**src/rtl/sobel_pkg.sv**
```systemverilog
// Shared types and constants for the Sobel window sequencer.
package sobel_pkg;

    typedef enum logic [2:0] {
        S_IDLE,
        S_FETCH,
        S_CAPTURE,
        S_PRESENT,
        S_DRAIN,
        S_DONE
    } state_t;

    localparam int WIN_SLOTS = 9;

    // Number of interior 3x3 windows in a w x h image.
    function automatic int win_count(input int w, input int h);
        return (w - 2) * (h - 2);
    endfunction

endpackage

```
**src/rtl/sobel_wr_delay.sv**
```systemverilog
// Fixed-latency {valid,addr} delay line matching the convolution engine.
// o_empty_next is high when nothing will be left in the line after this cycle
// (only the output stage may be occupied, and nothing is being pushed).
module sobel_wr_delay #(
    parameter int DEPTH  = 3,
    parameter int ADDR_W = 8
) (
    input  logic              clk,
    input  logic              reset,
    input  logic              i_push,
    input  logic [ADDR_W-1:0] i_addr,
    output logic              o_valid,
    output logic [ADDR_W-1:0] o_addr,
    output logic              o_empty_next
);

    logic [DEPTH-1:0]             r_vld;
    logic [DEPTH-1:0][ADDR_W-1:0] r_addr;
    logic                         w_pending;

    // Shift every cycle; the engine has no backpressure.
    always_ff @(posedge clk or negedge reset) begin
        if (!reset) begin
            r_vld  <= '0;
            r_addr <= '0;
        end else begin
            r_vld[0]  <= i_push;
            r_addr[0] <= i_addr;
            for (int i = 1; i < DEPTH; i++) begin
                r_vld[i]  <= r_vld[i-1];
                r_addr[i] <= r_addr[i-1];
            end
        end
    end

    // Any entry that will still be in flight next cycle.
    always_comb begin
        w_pending = i_push;
        for (int i = 0; i < DEPTH - 1; i++) w_pending = w_pending | r_vld[i];
    end

    assign o_valid      = r_vld[DEPTH-1];
    assign o_addr       = r_addr[DEPTH-1];
    assign o_empty_next = ~w_pending;

endmodule

```
**src/rtl/sobel_window_sequencer.sv**
```systemverilog
// Walks every interior pixel, fetches its 3x3 neighbourhood from the pixel RAM,
// hands it to the convolution engine and issues the matching result write.
module sobel_window_sequencer
    import sobel_pkg::*;
#(
    parameter int IMG_W     = 16,
    parameter int IMG_H     = 16,
    parameter int ADDR_W    = 8,
    parameter int data_size = 24,
    parameter int CONV_LAT  = 3
) (
    input  logic                           clk,
    input  logic                           reset,
    input  logic                           start,
    output logic                           busy,
    output logic                           done,
    output logic                           rd_en,
    output logic [ADDR_W-1:0]              rd_addr,
    input  logic [data_size-1:0]           rd_data,
    output logic                           win_valid,
    input  logic                           win_ready,
    output logic [WIN_SLOTS*data_size-1:0] win_data,
    output logic                           wr_en,
    output logic [ADDR_W-1:0]              wr_addr
);

    localparam int XW      = $clog2(IMG_W);
    localparam int YW      = $clog2(IMG_H);
    localparam int NUM_WIN = win_count(IMG_W, IMG_H);
    localparam int CW      = $clog2(NUM_WIN + 1);

    if (IMG_W < 3 || IMG_H < 3 || CONV_LAT < 1 || ADDR_W < $clog2(IMG_W * IMG_H)) begin : g_bad_param
        $error("sobel_window_sequencer: illegal parameter set");
    end

    state_t                                r_state;
    logic [XW-1:0]                         r_x;
    logic [YW-1:0]                         r_y;
    logic [1:0]                            r_row, r_col;
    logic [CW-1:0]                         r_win_idx;
    logic                                  r_busy, r_done, r_rd_en, r_win_valid;
    logic [ADDR_W-1:0]                     r_rd_addr;
    logic                                  r_cap_vld;
    logic [3:0]                            r_cap_slot;
    logic [WIN_SLOTS-1:0][data_size-1:0]   r_win;

    logic              w_accept, w_last_win, w_last_x, w_last_slot, w_empty_next;
    logic [XW-1:0]     w_nx;
    logic [YW-1:0]     w_ny;
    logic [1:0]        w_nrow, w_ncol;
    logic [ADDR_W-1:0] w_centre;

    // Neighbour address for centre (x,y), row/col offset 0..2 from the top-left.
    function automatic logic [ADDR_W-1:0] f_addr(input logic [XW-1:0] x, input logic [YW-1:0] y,
                                                 input logic [1:0] row, input logic [1:0] col);
        return (ADDR_W'(y) + ADDR_W'(row) - ADDR_W'(1)) * ADDR_W'(IMG_W)
             + ADDR_W'(x) + ADDR_W'(col) - ADDR_W'(1);
    endfunction

    assign w_accept    = r_win_valid & win_ready;
    assign w_last_win  = (r_win_idx == CW'(NUM_WIN - 1));
    assign w_last_x    = (r_x == XW'(IMG_W - 2));
    assign w_nx        = w_last_x ? XW'(1) : r_x + XW'(1);
    assign w_ny        = w_last_x ? r_y + YW'(1) : r_y;
    assign w_last_slot = (r_row == 2'd2) && (r_col == 2'd2);
    assign w_ncol      = (r_col == 2'd2) ? 2'd0 : r_col + 2'd1;
    assign w_nrow      = (r_col == 2'd2) ? r_row + 2'd1 : r_row;
    assign w_centre    = ADDR_W'(r_y) * ADDR_W'(IMG_W) + ADDR_W'(r_x);

    // Frame FSM; every output it drives is registered.
    always_ff @(posedge clk or negedge reset) begin
        if (!reset) begin
            r_state     <= S_IDLE;
            r_x         <= '0;
            r_y         <= '0;
            r_row       <= '0;
            r_col       <= '0;
            r_win_idx   <= '0;
            r_busy      <= 1'b0;
            r_done      <= 1'b0;
            r_rd_en     <= 1'b0;
            r_rd_addr   <= '0;
            r_win_valid <= 1'b0;
        end else begin
            case (r_state)
                S_IDLE: if (start) begin
                    r_state   <= S_FETCH;
                    r_busy    <= 1'b1;
                    r_x       <= XW'(1);
                    r_y       <= YW'(1);
                    r_row     <= '0;
                    r_col     <= '0;
                    r_win_idx <= '0;
                    r_rd_en   <= 1'b1;
                    r_rd_addr <= f_addr(XW'(1), YW'(1), 2'd0, 2'd0);
                end
                S_FETCH: if (w_last_slot) begin
                    r_state <= S_CAPTURE;
                    r_rd_en <= 1'b0;
                end else begin
                    r_row     <= w_nrow;
                    r_col     <= w_ncol;
                    r_rd_addr <= f_addr(r_x, r_y, w_nrow, w_ncol);
                end
                S_CAPTURE: begin
                    r_state     <= S_PRESENT;
                    r_win_valid <= 1'b1;
                end
                S_PRESENT: if (win_ready) begin
                    r_win_valid <= 1'b0;
                    if (w_last_win) begin
                        r_state <= S_DRAIN;
                    end else begin
                        r_state   <= S_FETCH;
                        r_x       <= w_nx;
                        r_y       <= w_ny;
                        r_row     <= '0;
                        r_col     <= '0;
                        r_win_idx <= r_win_idx + CW'(1);
                        r_rd_en   <= 1'b1;
                        r_rd_addr <= f_addr(w_nx, w_ny, 2'd0, 2'd0);
                    end
                end
                S_DRAIN: if (w_empty_next) begin
                    r_state <= S_DONE;
                    r_busy  <= 1'b0;
                    r_done  <= 1'b1;
                end
                S_DONE: begin
                    r_state <= S_IDLE;
                    r_done  <= 1'b0;
                end
                default: r_state <= S_IDLE;
            endcase
        end
    end

    // Capture RAM data one cycle after each read into its window slot.
    always_ff @(posedge clk or negedge reset) begin
        if (!reset) begin
            r_cap_vld  <= 1'b0;
            r_cap_slot <= '0;
            r_win      <= '0;
        end else begin
            r_cap_vld  <= r_rd_en;
            r_cap_slot <= 4'({r_row, 1'b0}) + 4'(r_row) + 4'(r_col);
            if (r_cap_vld) r_win[r_cap_slot] <= rd_data;
        end
    end

    sobel_wr_delay #(
        .DEPTH  (CONV_LAT),
        .ADDR_W (ADDR_W)
    ) u_wr_delay (
        .clk          (clk),
        .reset        (reset),
        .i_push       (w_accept),
        .i_addr       (w_centre),
        .o_valid      (wr_en),
        .o_addr       (wr_addr),
        .o_empty_next (w_empty_next)
    );

    assign busy      = r_busy;
    assign done      = r_done;
    assign rd_en     = r_rd_en;
    assign rd_addr   = r_rd_addr;
    assign win_valid = r_win_valid;
    assign win_data  = r_win;

endmodule

```
**config.mk**
```make
export PLATFORM = asap7
export DESIGN_NAME = sobel_window_sequencer
export DESIGN_NICKNAME = d
export VERILOG_FILES = /design/src/rtl/sobel_pkg.sv /design/src/rtl/sobel_wr_delay.sv /design/src/rtl/sobel_window_sequencer.sv
export SDC_FILE = /design/constraint.sdc
export NUM_CORES = 1
export LEC_CHECK = 0
export BUFFER_PORTS_ARGS = -buffer_cell BUFx2_ASAP7_75t_R
export CAP_MARGIN = 40
export CORE_MARGIN = 0.5
export CORE_UTILIZATION = 40
export CORNER = BC
export CTS_CLUSTER_SIZE = 12
export DETAILED_ROUTE_END_ITERATION = 7
export HOLD_SLACK_MARGIN = 2.0
export PLACE_DENSITY = 0.63
export SYNTH_ARGS = -nofsm -noshare
export SYNTH_HDL_FRONTEND = slang
export SYNTH_SLANG_ARGS = --single-unit
```
**constraint.sdc**
```tcl
# times in ps, capacitances in fF
create_clock -name clk -period 460 [get_ports clk]
set_input_delay 92 -clock clk [delete_from_list [all_inputs] [get_ports clk]]
set_output_delay 92 -clock clk [all_outputs]
set_load 1 [all_outputs]
```
; Word-level counts from Yosys, hierarchy flattened
; Index checks and enable logic that the tools add are counted.
[word_totals]
ff_bits = 283
latch_bits = 0
mem_bits_rw = 0
romBits = 0
in_bits = 28
output_inout_bits = 237
n_memories = 0
[op_classes]
addsub = 16
multipliers = 0
div = 0
n_lt_le_gt_ge = 2
eq_ne = 15
n_shift = 0
n_mux = 46
n_bitwise = 3
n_reduce_logical = 15
[op_table]
columns = cell, count
row1 = 216-bit bitwise mux, 1
row2 = 24-bit demux with 4-bit select, 1
row3 = 8-bit two-way mux, 6
row4 = 4-bit two-way mux, 7
row5 = 8-bit by 4-bit adder with 8-bit output, 3
row6 = 24-bit two-way mux, 1
row7 = 8-bit case mux with 3 select lines, 1
row8 = 4-bit case mux with 2 select lines, 2
row9 = 8-bit case mux with 2 select lines, 1
row10 = "8-bit by 1-bit subtractor with 8-bit output, second input constant", 2
row11 = 3-bit two-way mux, 5
row12 = 3-bit case mux with 5 select lines, 1
row13 = 2-bit two-way mux, 7
row14 = "2-bit inequality test, second input constant", 6
row15 = 2-bit case mux with 3 select lines, 2
row16 = 5-bit AND reduction, 2
row17 = "4-bit by 1-bit adder with 4-bit output, second input constant", 2
row18 = 4-bit by 2-bit adder with 4-bit output, 2
row19 = "8-bit by 1-bit adder with 8-bit output, second input constant", 1
row20 = 8-bit by 2-bit adder with 8-bit output, 1
row21 = "8-bit == test, second input constant", 1
row22 = 4-bit AND reduction, 2
row23 = 2-bit nonzero test, 4
row24 = "4-bit by 1-bit subtractor with 4-bit output, second input constant", 2
row25 = 19 further kinds, 34

; Logic depth before layout (Yosys ltp)
; Gate-level depths: netlist of the first run.
[depth]
ltp_word = 9
ltp_mapped = 13
depth_no_buf = 11

; By module
; From an unflattened synthesis of the first run, not the netlist that was laid out.
[hier_totals]
hier_cells = 1332
hier_area_um2 = 190.604
[modules_own_cells]
columns = mod, n_inst, cells_per_inst, area_per_inst_um2
row1 = sobel_window_sequencer, 1, 1267, 178.299
row2 = sobel_wr_delay, 1, 65, 12.306

; Worst setup path before layout of the first run
; Ideal clock, no wire load.
[synth_path]
kind = register to register
start = register r_col[0]
end = register r_rd_addr[7], in the netlist rd_addr[7]
t_arrival_ps = 368.4
required_time_ps = 454.3
setup_slack_ps = 85.9
path_stages_with_launch = 14
n_path_buf = 2
period_less_slack_ps = 374.1
cell_sequence = DFFASRHQNx1 -> BUFx6f -> BUFx2 -> XOR2x2 -> OR2x2 -> OA211x2 -> AO21x1 -> FAx1 -> AND2x2 -> OA211x2 -> OA21x2 -> AO32x1 -> OA211x2 -> OR3x1
[synth_between]
elab_chain_len = 9
[synth_rtl]
columns = element, line
row1 = start: declaration, sobel_window_sequencer.sv:39  ; logic [1:0] r_row, r_col;
row2 = start signal: assignment, sobel_window_sequencer.sv:102  ; r_col <= w_ncol;
row3 = 2-bit == test, "sobel_window_sequencer.sv:65, sobel_window_sequencer.sv:66, sobel_window_sequencer.sv:67"
row4 = 2-bit two-way mux, sobel_window_sequencer.sv:67  ; assign w_nrow = (r_col == 2'd2) ? r_row + 2'd1 : r_row;
row5 = 4-bit by 2-bit adder with 4-bit output, sobel_window_sequencer.sv:56  ; return (ADDR_W'(y) + ADDR_W'(row) - ADDR_W'(1)) * ADDR_W'(IMG_W)
row6 = 4-bit by 1-bit subtractor with 4-bit output, sobel_window_sequencer.sv:56
row7 = 8-bit by 4-bit adder with 8-bit output, sobel_window_sequencer.sv:57  ; + ADDR_W'(x) + ADDR_W'(col) - ADDR_W'(1);
row8 = 8-bit by 2-bit adder with 8-bit output, sobel_window_sequencer.sv:57
row9 = 8-bit by 1-bit subtractor with 8-bit output, sobel_window_sequencer.sv:57
row10 = 8-bit two-way mux, sobel_window_sequencer.sv:97  ; S_FETCH: if (w_last_slot) begin
row11 = 8-bit case mux with 3 select lines, sobel_window_sequencer.sv:85  ; case (r_state)
row12 = end signal: assignment, sobel_window_sequencer.sv:95  ; r_rd_addr <= f_addr(XW'(1), YW'(1), 2'd0, 2'd0);
row13 = end signal: assignment, sobel_window_sequencer.sv:103  ; r_rd_addr <= f_addr(r_x, r_y, w_nrow, w_ncol);
row14 = end signal: assignment, sobel_window_sequencer.sv:121  ; r_rd_addr <= f_addr(w_nx, w_ny, 2'd0, 2'd0);
row15 = end: declaration, sobel_window_sequencer.sv:42  ; logic [ADDR_W-1:0] r_rd_addr;
; Parallel ways exist; a longest one is shown, timed or not. The select of a mux whose other input is x is not followed.
; A chain may end at the register's enable or synchronous reset.

; Worst setup path after layout of the first run
[layout_path]
start = register r_col[1]
end = register r_rd_addr[7], in the netlist rd_addr[7]
; Same word-level chain as after synthesis.

==> flow_summary.yaml, run 1 <==
floorplan:
  die_h_um: 22.92
  rows: 81
  dieArea_um2: 525.2
  io_pins: 265
  start_util_pct: 40.18
  core-area_um2: 478.3
  die_x_um: 22.92
logic_synthesis:
  synth_ff_type: "DFFASRHQNx1"
  ys_top_cells_by_area: "DFFASRHQNx1, AO21x1, NOR2x1"
  synth_seq_cells: 283
  netlist_area_um2: 192.2
  synthCells: 1340
  synth-seq-area-share_pct: 55.83
  synth_top_area_cell: "DFFASRHQNx1"
  async_reset_ff_share_pct: 100.0
  ys_warn_count: 1
  ys_types: 43
  syn_area_per_cell_um2: 0.1434
  yosysTopAreaCellShare_pct: 55.83
setup_path:
  reg2reg_slack_ps: 53
  cp_top_family: "compound AO/OA/AOI/OAI gates"
  timing.rr.end: "rd_addr[7]$_DFFE_PN0P_"
  cp_cell_sequence: "BUFx3 > INVx1 > AND4x1 > OR3x1 > AO21x1 > FAx1 > AND2x2 > OA211x2 > OA21x2 > AO32x1 > OA211x2 > OR3x1"
  crit_fanout: 18
  critPathKind: "reg -> reg"
  cp.required_ps: 526
  reg2regPathDepth: 12
  cp_num_buf_inv: 2
  crit_arrival_ps: 473
  crit_path_end_kind: "register"
  worstReg2RegStart: "r_col[1]$_DFFE_PN0P_"
  slowest_stage: "FAx1"
  cpPeakStageDelay_ps: 74
  crit_path_start_kind: "register"
timing:
  setup_violations: 0
  rsz0062_at_grt: "no"
  fin_skew_ps: 9.289
  fmax_mhz: 2458
  tns_ps: 0
  fin_ws_ps: 53.10
  tightest_slew_ps: 184.0
  final.period_utilization_pct: 88.46
  fin_crit_ps: 406.9
  drv_slew: 0
  holdWs_ps: 15.75
  hold_viol: 0
  maxSlewHeadroom_pct: 42.50
finish:
  drive_above_1_share_pct: 24.06
  antenna_cells: 0
  fill_cells: 2419
  design_area_um2: 231.2
  fin_nets: 1859
  syn_to_final_growth_pct: 20.29
cts:
  postCtsResizedCells: 0
  clock_latency_ps: 75
  root_buffer: "BUFx8"
  cts_max_path_buffers: 3
  cts_htree_levels: 1
  cts_setup_buffers: 0
  numCtsBuffers: 27
  numClockSinks: 283
  hold_buffers: 0
  cts_tree: "done"
  clk_pin_slew_ps: 9
power:
  power_switching_mw: 1.695
  power_frac_comb_pct: 44.8
  irDropWorstVdd_uv: 9095
  p_clk_share_pct: 18.4
  internal_power_mw: 3.079
  switching_share_pct: 35.50
  p_leak_nw: 102.9
  p_total_mw: 4.774
  p_per_area_mw_per_mm2: 20650
  pwr-share-seq_pct: 36.8
run:
  maxCapViolations: 0
routing:
  num_vias: 13200
  wl_m3_mm: 2.072
  route.detailed.drc: 0
  drt_wl_total_mm: 4.251
  wl_per_cell_um: 2.135
  ant_nets: 0
  drt_first_pass_iters: 4
  via_per_inst: 6.629
  wl_m2_mm: 1.630
  wl_m4_um: 393
  drtIter0Drc: 306
placement:
  placed_cell_area_um2: 222.4
  dp_hpwl_mm: 2.999
  io_buffer_count: 264
  finalWeightedCongestion: 0.5613
  pre_cts_ws_ps: 63.58
grt:
  grt_overflow: 0
  grt_pass1_vias: 12160
  grt_max_degree: 83
  grt_pass1_wl_mm: 6.600
  track_usage_pct: 9.638
hold_path:
  hold_path.class: "in -> async"
outcome:
  outcome: "finished, final reports clean"
[stage by stage]
step | cells | util, %
after detailed placement | 1962 | 46.50
final | 1991 | 48.33
after global routing | 1991 | 48.33
after CTS | 1991 | 48.33
after floorplan | 1622 | -
after global placement | 1962 | 46.50
[kinds of logic (layout without fill, tap and decap cells)]
logic type	after synthesis	count (layout)	share of synthesized area [%]
flip-flops	283	283	55.83
adder cells (fa/ha/maj)	3	3	0.2807
other	1	283	0.02276
AO/OA/AOI/OAI	320	320	16.42
XOR/XNOR	17	17	1.442
AND/OR/NAND/NOR	334	334	15.56
buffers and inverters	382	589	10.45
[routing by layer]
| metal | part of all wire, % | GRT usage, % | up-vias |
|---|---|---|---|
| M7 | 0 | 0 | - |
| M6 | 0 | 0 | 0 |
| M5 | 3.6 | 2.131 | 0 |
| M4 | 9.2 | 2.164 | 192 |
| M3 | 49 | 19.41 | 850 |
| M2 | 38 | 23.73 | 7370 |
| M1 | - | - | 4787 |
[placed cells by master (no fill, tap or decap), drive strengths merged, types with 2 or more instances in the layout]
cell and instances:
XNOR2 12, AO221 2, TIEHI 283, AO32 3, OR4 7, OAI21 18
DFFASRHQN 283, AOI21 8, AND3 37, AO21 186, BUF 305, FA 2
OR3 20, AO22 2, OA211 9, NAND2 68, NOR2 162, OA21 77
AOI22 3, OAI22 5, AND4 10, INV 283, AOI211 3, AND2 15
OR5 3, XOR2 5, OR2 9
[layout make-up]
type,count,area (µm²),area share (%)
multi-input cells,674,64.76,28.02
repair buffers,278,20.83,9.014
flip-flops and latches,283,107.3,46.41
inverters,282,12.42,5.374
clock inverters,2,0.5249,0.2271
tie cells,283,12.38,5.355
well taps,162,4.724,2.044
clock buffers,27,8.223,3.557
[power groups by stage]
stage	combinational [mW]	sequential [mW]	clock [mW]
2_1_floorplan	1.64	1.70	0
3_3_place_gp	2.13	1.77	0
3_5_place_dp	2.14	1.77	0
4_1_cts	2.15	1.76	0.892
5_1_grt	2.25	1.78	0.920
6_report	2.14	1.76	0.878
[sequential cells by signal (all words and copies together), names as in the netlist, 2 cells and up]
name	flops
r_win_idx	8
u_wr_delay.r_addr	16
r_y	4
r_col	2
r_cap_slot	4
rd_addr	8
u_wr_delay.o_addr	8
r_x	4
r_row	2
r_state	3
win_data	216
u_wr_delay.r_vld	3
[cell usage after synthesis, types with 2 or more instances]
| cell | count |
|---|---|
| OAI21x1 | 18 |
| AO32x1 | 3 |
| AOI211x1 | 3 |
| BUFx2 | 89 |
| BUFx4f | 3 |
| XNOR2x2 | 9 |
| OA21x2 | 77 |
| OR2x2 | 9 |
| INVx1 | 280 |
| XNOR2x1 | 3 |
| NAND2x2 | 2 |
| OA211x2 | 9 |
| AND4x1 | 10 |
| XOR2x2 | 5 |
| AND2x2 | 14 |
| AO221x1 | 2 |
| NAND2x1 | 66 |
| BUFx6f | 2 |
| AO22x1 | 2 |
| NOR2x1 | 162 |
| AND3x1 | 37 |
| OR3x1 | 20 |
| AOI22x1 | 3 |
| AOI21x1 | 8 |
| BUFx3 | 6 |
| FAx1 | 2 |
| OAI22x1 | 5 |
| OR4x1 | 7 |
| DFFASRHQNx1 | 283 |
| OR5x1 | 3 |
| AO21x1 | 186 |
[how the worst max path moves through the flow]
stage / start / endpoint / slack (ps) / cells after the start
2_1_floorplan: r_col[0]$_DFFE_PN0P_ / rd_addr[7]$_DFFE_PN0P_ / 86 / 13
3_3_place_gp: r_col[1]$_DFFE_PN0P_ / rd_addr[7]$_DFFE_PN0P_ / 74 / 12
3_5_place_dp: r_col[1]$_DFFE_PN0P_ / rd_addr[7]$_DFFE_PN0P_ / 64 / 12
4_1_cts: r_col[1]$_DFFE_PN0P_ / rd_addr[7]$_DFFE_PN0P_ / 55 / 12
5_1_grt: r_col[1]$_DFFE_PN0P_ / rd_addr[7]$_DFFE_PN0P_ / 46 / 12
6_report: r_col[1]$_DFFE_PN0P_ / rd_addr[7]$_DFFE_PN0P_ / 53 / 12
No activity file was read; power rests on OpenSTA's default activity.
==> run 2: changes to the inputs <==
Settings changed: CORE_UTILIZATION 40 to 57, PLACE_DENSITY 0.63 to 0.83.
==> run 2 against run 1 <==
Against the previous run: register-to-register slack is essentially flat; routed wire length shrank 5.5%; final area shrank 0.66%; maximum frequency shrank 0.13%; clock skew shrank 2.8 ps; via count grew 1.1%; clock power shrank 14%; cell count is essentially flat; critical endpoint unchanged; largest cell class unchanged; largest power group unchanged.
==> flow_summary.yaml, run 2 (synthesis results as in run 1) <==
hold_path:
  min-delay-start: "u_wr_delay.r_addr[15]$_DFF_PN0_"
  hold_path.class: "reg -> reg"
  hold-path-endpoint: "u_wr_delay.o_addr[7]$_DFF_PN0_"
  min_path_cells: 1
routing:
  drt_first_pass_iters: 4
  route.detailed.drc: 0
  drtIter0Drc: 504
  ant_nets: 0
  drt_wl_total_mm: 4.017
  via_per_inst: 6.708
  num_vias: 13350
  wl_per_cell_um: 2.019
power:
  pwr-share-seq_pct: 37.9
  irDropWorstVdd_uv: 5486
  p_total_mw: 4.650
  power_frac_comb_pct: 45.9
  power_switching_mw: 1.656
  switching_share_pct: 35.62
  p_leak_nw: 100.8
  p_per_area_mw_per_mm2: 20250
  p_clk_share_pct: 16.2
  internal_power_mw: 2.993
floorplan:
  io_pins: 265
  dieArea_um2: 374.8
  core-area_um2: 331.2
  die_x_um: 19.36
  start_util_pct: 58.03
  rows: 67
  die_h_um: 19.36
finish:
  drive_above_1_share_pct: 25.16
  mostFrequentLayoutCells: "DFFASRHQNx1, TIEHIx1, INVx1, BUFx2, AO21x1"
  design_area_um2: 229.6
  antenna_cells: 0
  largest_reg_flops: 216
  fin_nets: 1865
  syn_to_final_growth_pct: 19.49
setup_path:
  crit_arrival_ps: 477
  crit_fanout: 18
  timing.rr.end: "rd_addr[7]$_DFFE_PN0P_"
  critPathKind: "reg -> reg"
  reg2reg_slack_ps: 53
  cp.required_ps: 530
  reg2regPathDepth: 12
  crit_path_end_kind: "register"
  crit_path_start_kind: "register"
  worstReg2RegStart: "r_col[1]$_DFFE_PN0P_"
cts:
  cts_htree_levels: 1
  cts_setup_buffers: 0
  root_buffer: "BUFx4"
  numCtsBuffers: 31
  clock_latency_ps: 77
  numClockSinks: 283
  hold_buffers: 0
  cts_max_path_buffers: 3
  cts_tree: "done"
  clk_pin_slew_ps: 13
  postCtsResizedCells: 0
outcome:
  outcome: "finished, final reports clean"
timing:
  hold_viol: 0
  fin_skew_ps: 6.464
  setup_violations: 0
  drv_slew: 0
  maxSlewHeadroom_pct: 44.48
  final.period_utilization_pct: 88.57
  tightest_slew_ps: 177.7
  rsz0062_at_grt: "no"
  fmax_mhz: 2454
  holdWs_ps: 27.98
  fin_crit_ps: 407.4
  tns_ps: 0
placement:
  io_buffer_count: 264
  dp_hpwl_mm: 2.831
  placed_cell_area_um2: 221.5
  finalWeightedCongestion: 0.5830
grt:
  grt_pass1_wl_mm: 6.201
  track_usage_pct: 12.83
  grt_max_degree: 98
  grt_overflow: 0
  grt_pass1_vias: 12050
run:
  maxCapViolations: 0
==> run 2: cell types whose count changed in the layout (fill, tap and decap cells not counted), sizes merged <==
cell,delta
BUF,+27
INV,+1
CKINVDC,-1
==> run 2: worst max path at each step <==
stage	startpoint	end	slack, ps	cells past startpoint
after global routing	r_col[1]$_DFFE_PN0P_	rd_addr[7]$_DFFE_PN0P_	46	12
final	r_col[1]$_DFFE_PN0P_	rd_addr[7]$_DFFE_PN0P_	53	12
after floorplan	r_col[0]$_DFFE_PN0P_	rd_addr[7]$_DFFE_PN0P_	86	13
after CTS	r_col[1]$_DFFE_PN0P_	rd_addr[7]$_DFFE_PN0P_	59	12
after global placement	r_col[1]$_DFFE_PN0P_	rd_addr[7]$_DFFE_PN0P_	73	12
after detailed placement	r_col[1]$_DFFE_PN0P_	rd_addr[7]$_DFFE_PN0P_	62	12
==> run 2: per-stage QoR <==
step,std cells,setup WS [ps],utilization [%]
floorplan,1622,85.88,-
CTS,1990,58.92,69.34
detailed placement,1936,62.35,66.89
global route,1990,45.95,69.34
global placement,1936,73.20,66.89
finish,1990,52.56,69.34
==> run 2: area by class of cell <==
cell class	count	area (µm²)
flip-flops and latches	283	107.3
fillers	1690	101.5
multi-input cells	674	64.76
repair buffers	280	20.75
inverters	282	12.42
tie cells	283	12.38
clock buffers	52	7.975
well taps	134	3.907
clock inverters	2	0.1458
==> run 2: routing by layer <==
metal  vias up  global-route usage [%]  routed length (µm)  part of all wire [%]
M7           -                       0                   0                     0
M6           0                       0                   0                     0
M5           0                   2.825                 148                   3.7
M4         188                   2.791                 597                    15
M3        1115                   26.30                1976                    49
M2        7227                   31.44                1294                    32
M1        4818                       -                   -                     -
==> run 2: critical path, cell delays in order, from the launching register on <==
cell and delay [ps]:
DFFASRHQNx1 39, BUFx3 26, INVx1 36, AND4x1 37, OAI21x1 13, AO21x1 23, FAx1 74, AND2x2 33
OA211x2 24, OA21x2 18, AO32x1 26, OA211x2 28, OR3x1 21
==> run 2: power by group through the flow <==
stage	logic, mW	registers (mW)	clock network [mW]
finish	2.13	1.76	0.755
global route	2.23	1.78	0.787
floorplan	1.64	1.70	0
global placement	2.09	1.77	0
CTS	2.13	1.76	0.759
detailed placement	2.12	1.77	0
==> run 3: changes to the inputs <==
Settings changed: BUFFER_PORTS_ARGS -buffer_cell BUFx2_ASAP7_75t_R to -buffer_cell BUFx3_ASAP7_75t_R.
==> run 3 against run 2 <==
Against the previous run: clock-buffer cell count shrank 2; maximum frequency fell by 0.30%; setup slack got worse by 1.2 ps; sequential cell count stayed put; sequential power about the same; die area is the same; worst hold slack got worse by 14 ps; clock power fell by 7.7%; largest power group unchanged; combinational power grew 7%; critical endpoint unchanged; register-to-register slack barely moved; power grew 1.8%; non-clock buffer count down 2; highest routed layer unchanged.
==> flow_summary.yaml, run 3 (synthesis results as in run 1) <==
cts:
  cts_htree_levels: 1
  cts_tree: "done"
  clock_latency_ps: 77
  postCtsResizedCells: 0
  cts_max_path_buffers: 3
  clk_pin_slew_ps: 13
  cts_setup_buffers: 0
  numCtsBuffers: 31
  hold_buffers: 0
  numClockSinks: 283
  root_buffer: "BUFx4"
timing:
  final.period_utilization_pct: 88.84
  tightest_slew_ps: 192.0
  setup_violations: 0
  hold_viol: 0
  fin_ws_ps: 51.34
  drv_slew: 0
  maxSlewHeadroom_pct: 39.99
  tns_ps: 0
  fin_skew_ps: 6.204
  rsz0062_at_grt: "no"
  fmax_mhz: 2447
  fin_crit_ps: 408.7
routing:
  drt_wl_total_mm: 4.011
  ant_nets: 0
  via_per_inst: 6.691
  wl_per_cell_um: 2.021
  drt_first_pass_iters: 4
  num_vias: 13280
  route.detailed.drc: 0
  drtIter0Drc: 460
placement:
  finalWeightedCongestion: 0.5923
  pre_cts_ws_ps: 60.81
  dp_hpwl_mm: 2.850
  io_buffer_count: 264
power:
  p_per_area_mw_per_mm2: 20370
  irDropWorstVdd_uv: 5329
  p_leak_nw: 105.9
finish:
  mostFrequentLayoutCells: "DFFASRHQNx1, TIEHIx1, INVx1, BUFx3, AO21x1"
  fin_nets: 1863
  antenna_cells: 0
  syn_to_final_growth_pct: 20.99
  drive_above_1_share_pct: 24.96
  largest_reg_flops: 216
  fill_cells: 1729
setup_path:
  crit_fanout: 11
  crit_cells: 11
  cp_top_family: "compound AO/OA/AOI/OAI gates"
  crit_path_start_kind: "register"
  reg2regPathDepth: 11
  cp_num_buf_inv: 0
  cpPeakStageDelay_ps: 79
  cp.required_ps: 530
  slowest_stage: "FAx1"
  crit_top_cell: "OA211x2"
  cp_cell_sequence: "XOR2x2 > OR2x2 > OA211x2 > AO21x1 > FAx1 > AND2x2 > OA211x2 > OA21x2 > AO32x1 > OA211x2 > OR3x1"
  critPathKind: "reg -> reg"
  crit_path_end_kind: "register"
  crit_arrival_ps: 479
grt:
  grt_pass1_wl_mm: 6.309
  grt_overflow: 0
  track_usage_pct: 13.03
  grt_pass1_vias: 12270
  grt_max_degree: 90
floorplan:
  core-area_um2: 331.2
  io_pins: 265
  die_x_um: 19.36
  die_h_um: 19.36
  rows: 67
  start_util_pct: 58.03
  dieArea_um2: 374.8
outcome:
  outcome: "finished, final reports clean"
hold_path:
  hold_path.class: "in -> async"
run:
  maxCapViolations: 0
run 3: cell types whose count changed in the layout (fill, tap and decap cells not counted), sizes merged:
cell | before | now
BUF | 332 | 328
INV | 284 | 283
run 3: through the flow:
stage	cell area, µm²	utilization, %	instances	hold slack (ps)	power, mW
after floorplan	204.5	-	1622	30.83	3.343
after global placement	225.3	68.03	1934	30.98	4.012
after detailed placement	225.3	68.03	1934	31.12	4.043
after CTS	232.5	70.21	1985	13.00	4.738
after global routing	232.5	70.21	1985	9.602	4.889
final	232.5	70.21	1985	14.36	4.735
run 3: power breakdown:
part	switching [mW]	leakage (nW)	internal, mW
combinational	1.03	68.0	1.25
clock	0.312	5.99	0.385
sequential	0.320	32.0	1.44
total	1.66	106	3.07
run 3: final cells by class:
class	count	area, µm²	share of cell area [%]
Sequential cell	283	107.3	46.14
Multi-Input combinational cell	674	64.76	27.85
Timing Repair Buffer	278	24.52	10.55
Inverter	282	12.42	5.343
Tie cell	283	12.38	5.324
Clock buffer	50	7.159	3.079
Tap cell	134	3.907	1.681
Clock inverter	1	0.07290	0.03135
run 3: path summary, 6_finish.rpt:
| path | endpoint | slack, ps | startpoint |
|---|---|---|---|
| worst max-delay path | rd_addr[7]$_DFFE_PN0P_ | 51 | r_row[0]$_DFFE_PN0P_ |
| worst min-delay path | win_data[119]$_DFFE_PN0P_ | 14 | reset |
| worst max register to register | rd_addr[7]$_DFFE_PN0P_ | 51 | r_row[0]$_DFFE_PN0P_ |
| worst min register to register | u_wr_delay.o_addr[1]$_DFF_PN0_ | 29 | u_wr_delay.r_addr[9]$_DFF_PN0_ |
| max in group asynchronous | win_data[180]$_DFFE_PN0P_ | 341 | reset |
| min in group clk | u_wr_delay.r_vld[0]$_DFF_PN0_ | 26 | win_ready |
run 3: metal layers:
| metal | part of all wire, % | global-route usage (%) | vias up | routed length [µm] |
|---|---|---|---|---|
| M7 | 0 | 0 | - | 0 |
| M6 | 0 | 0 | 0 | 0 |
| M5 | 3.3 | 2.593 | 0 | 134 |
| M4 | 14 | 2.865 | 197 | 575 |
| M3 | 49 | 26.59 | 1040 | 1982 |
| M2 | 33 | 32.24 | 7231 | 1319 |
| M1 | - | - | 4814 | - |
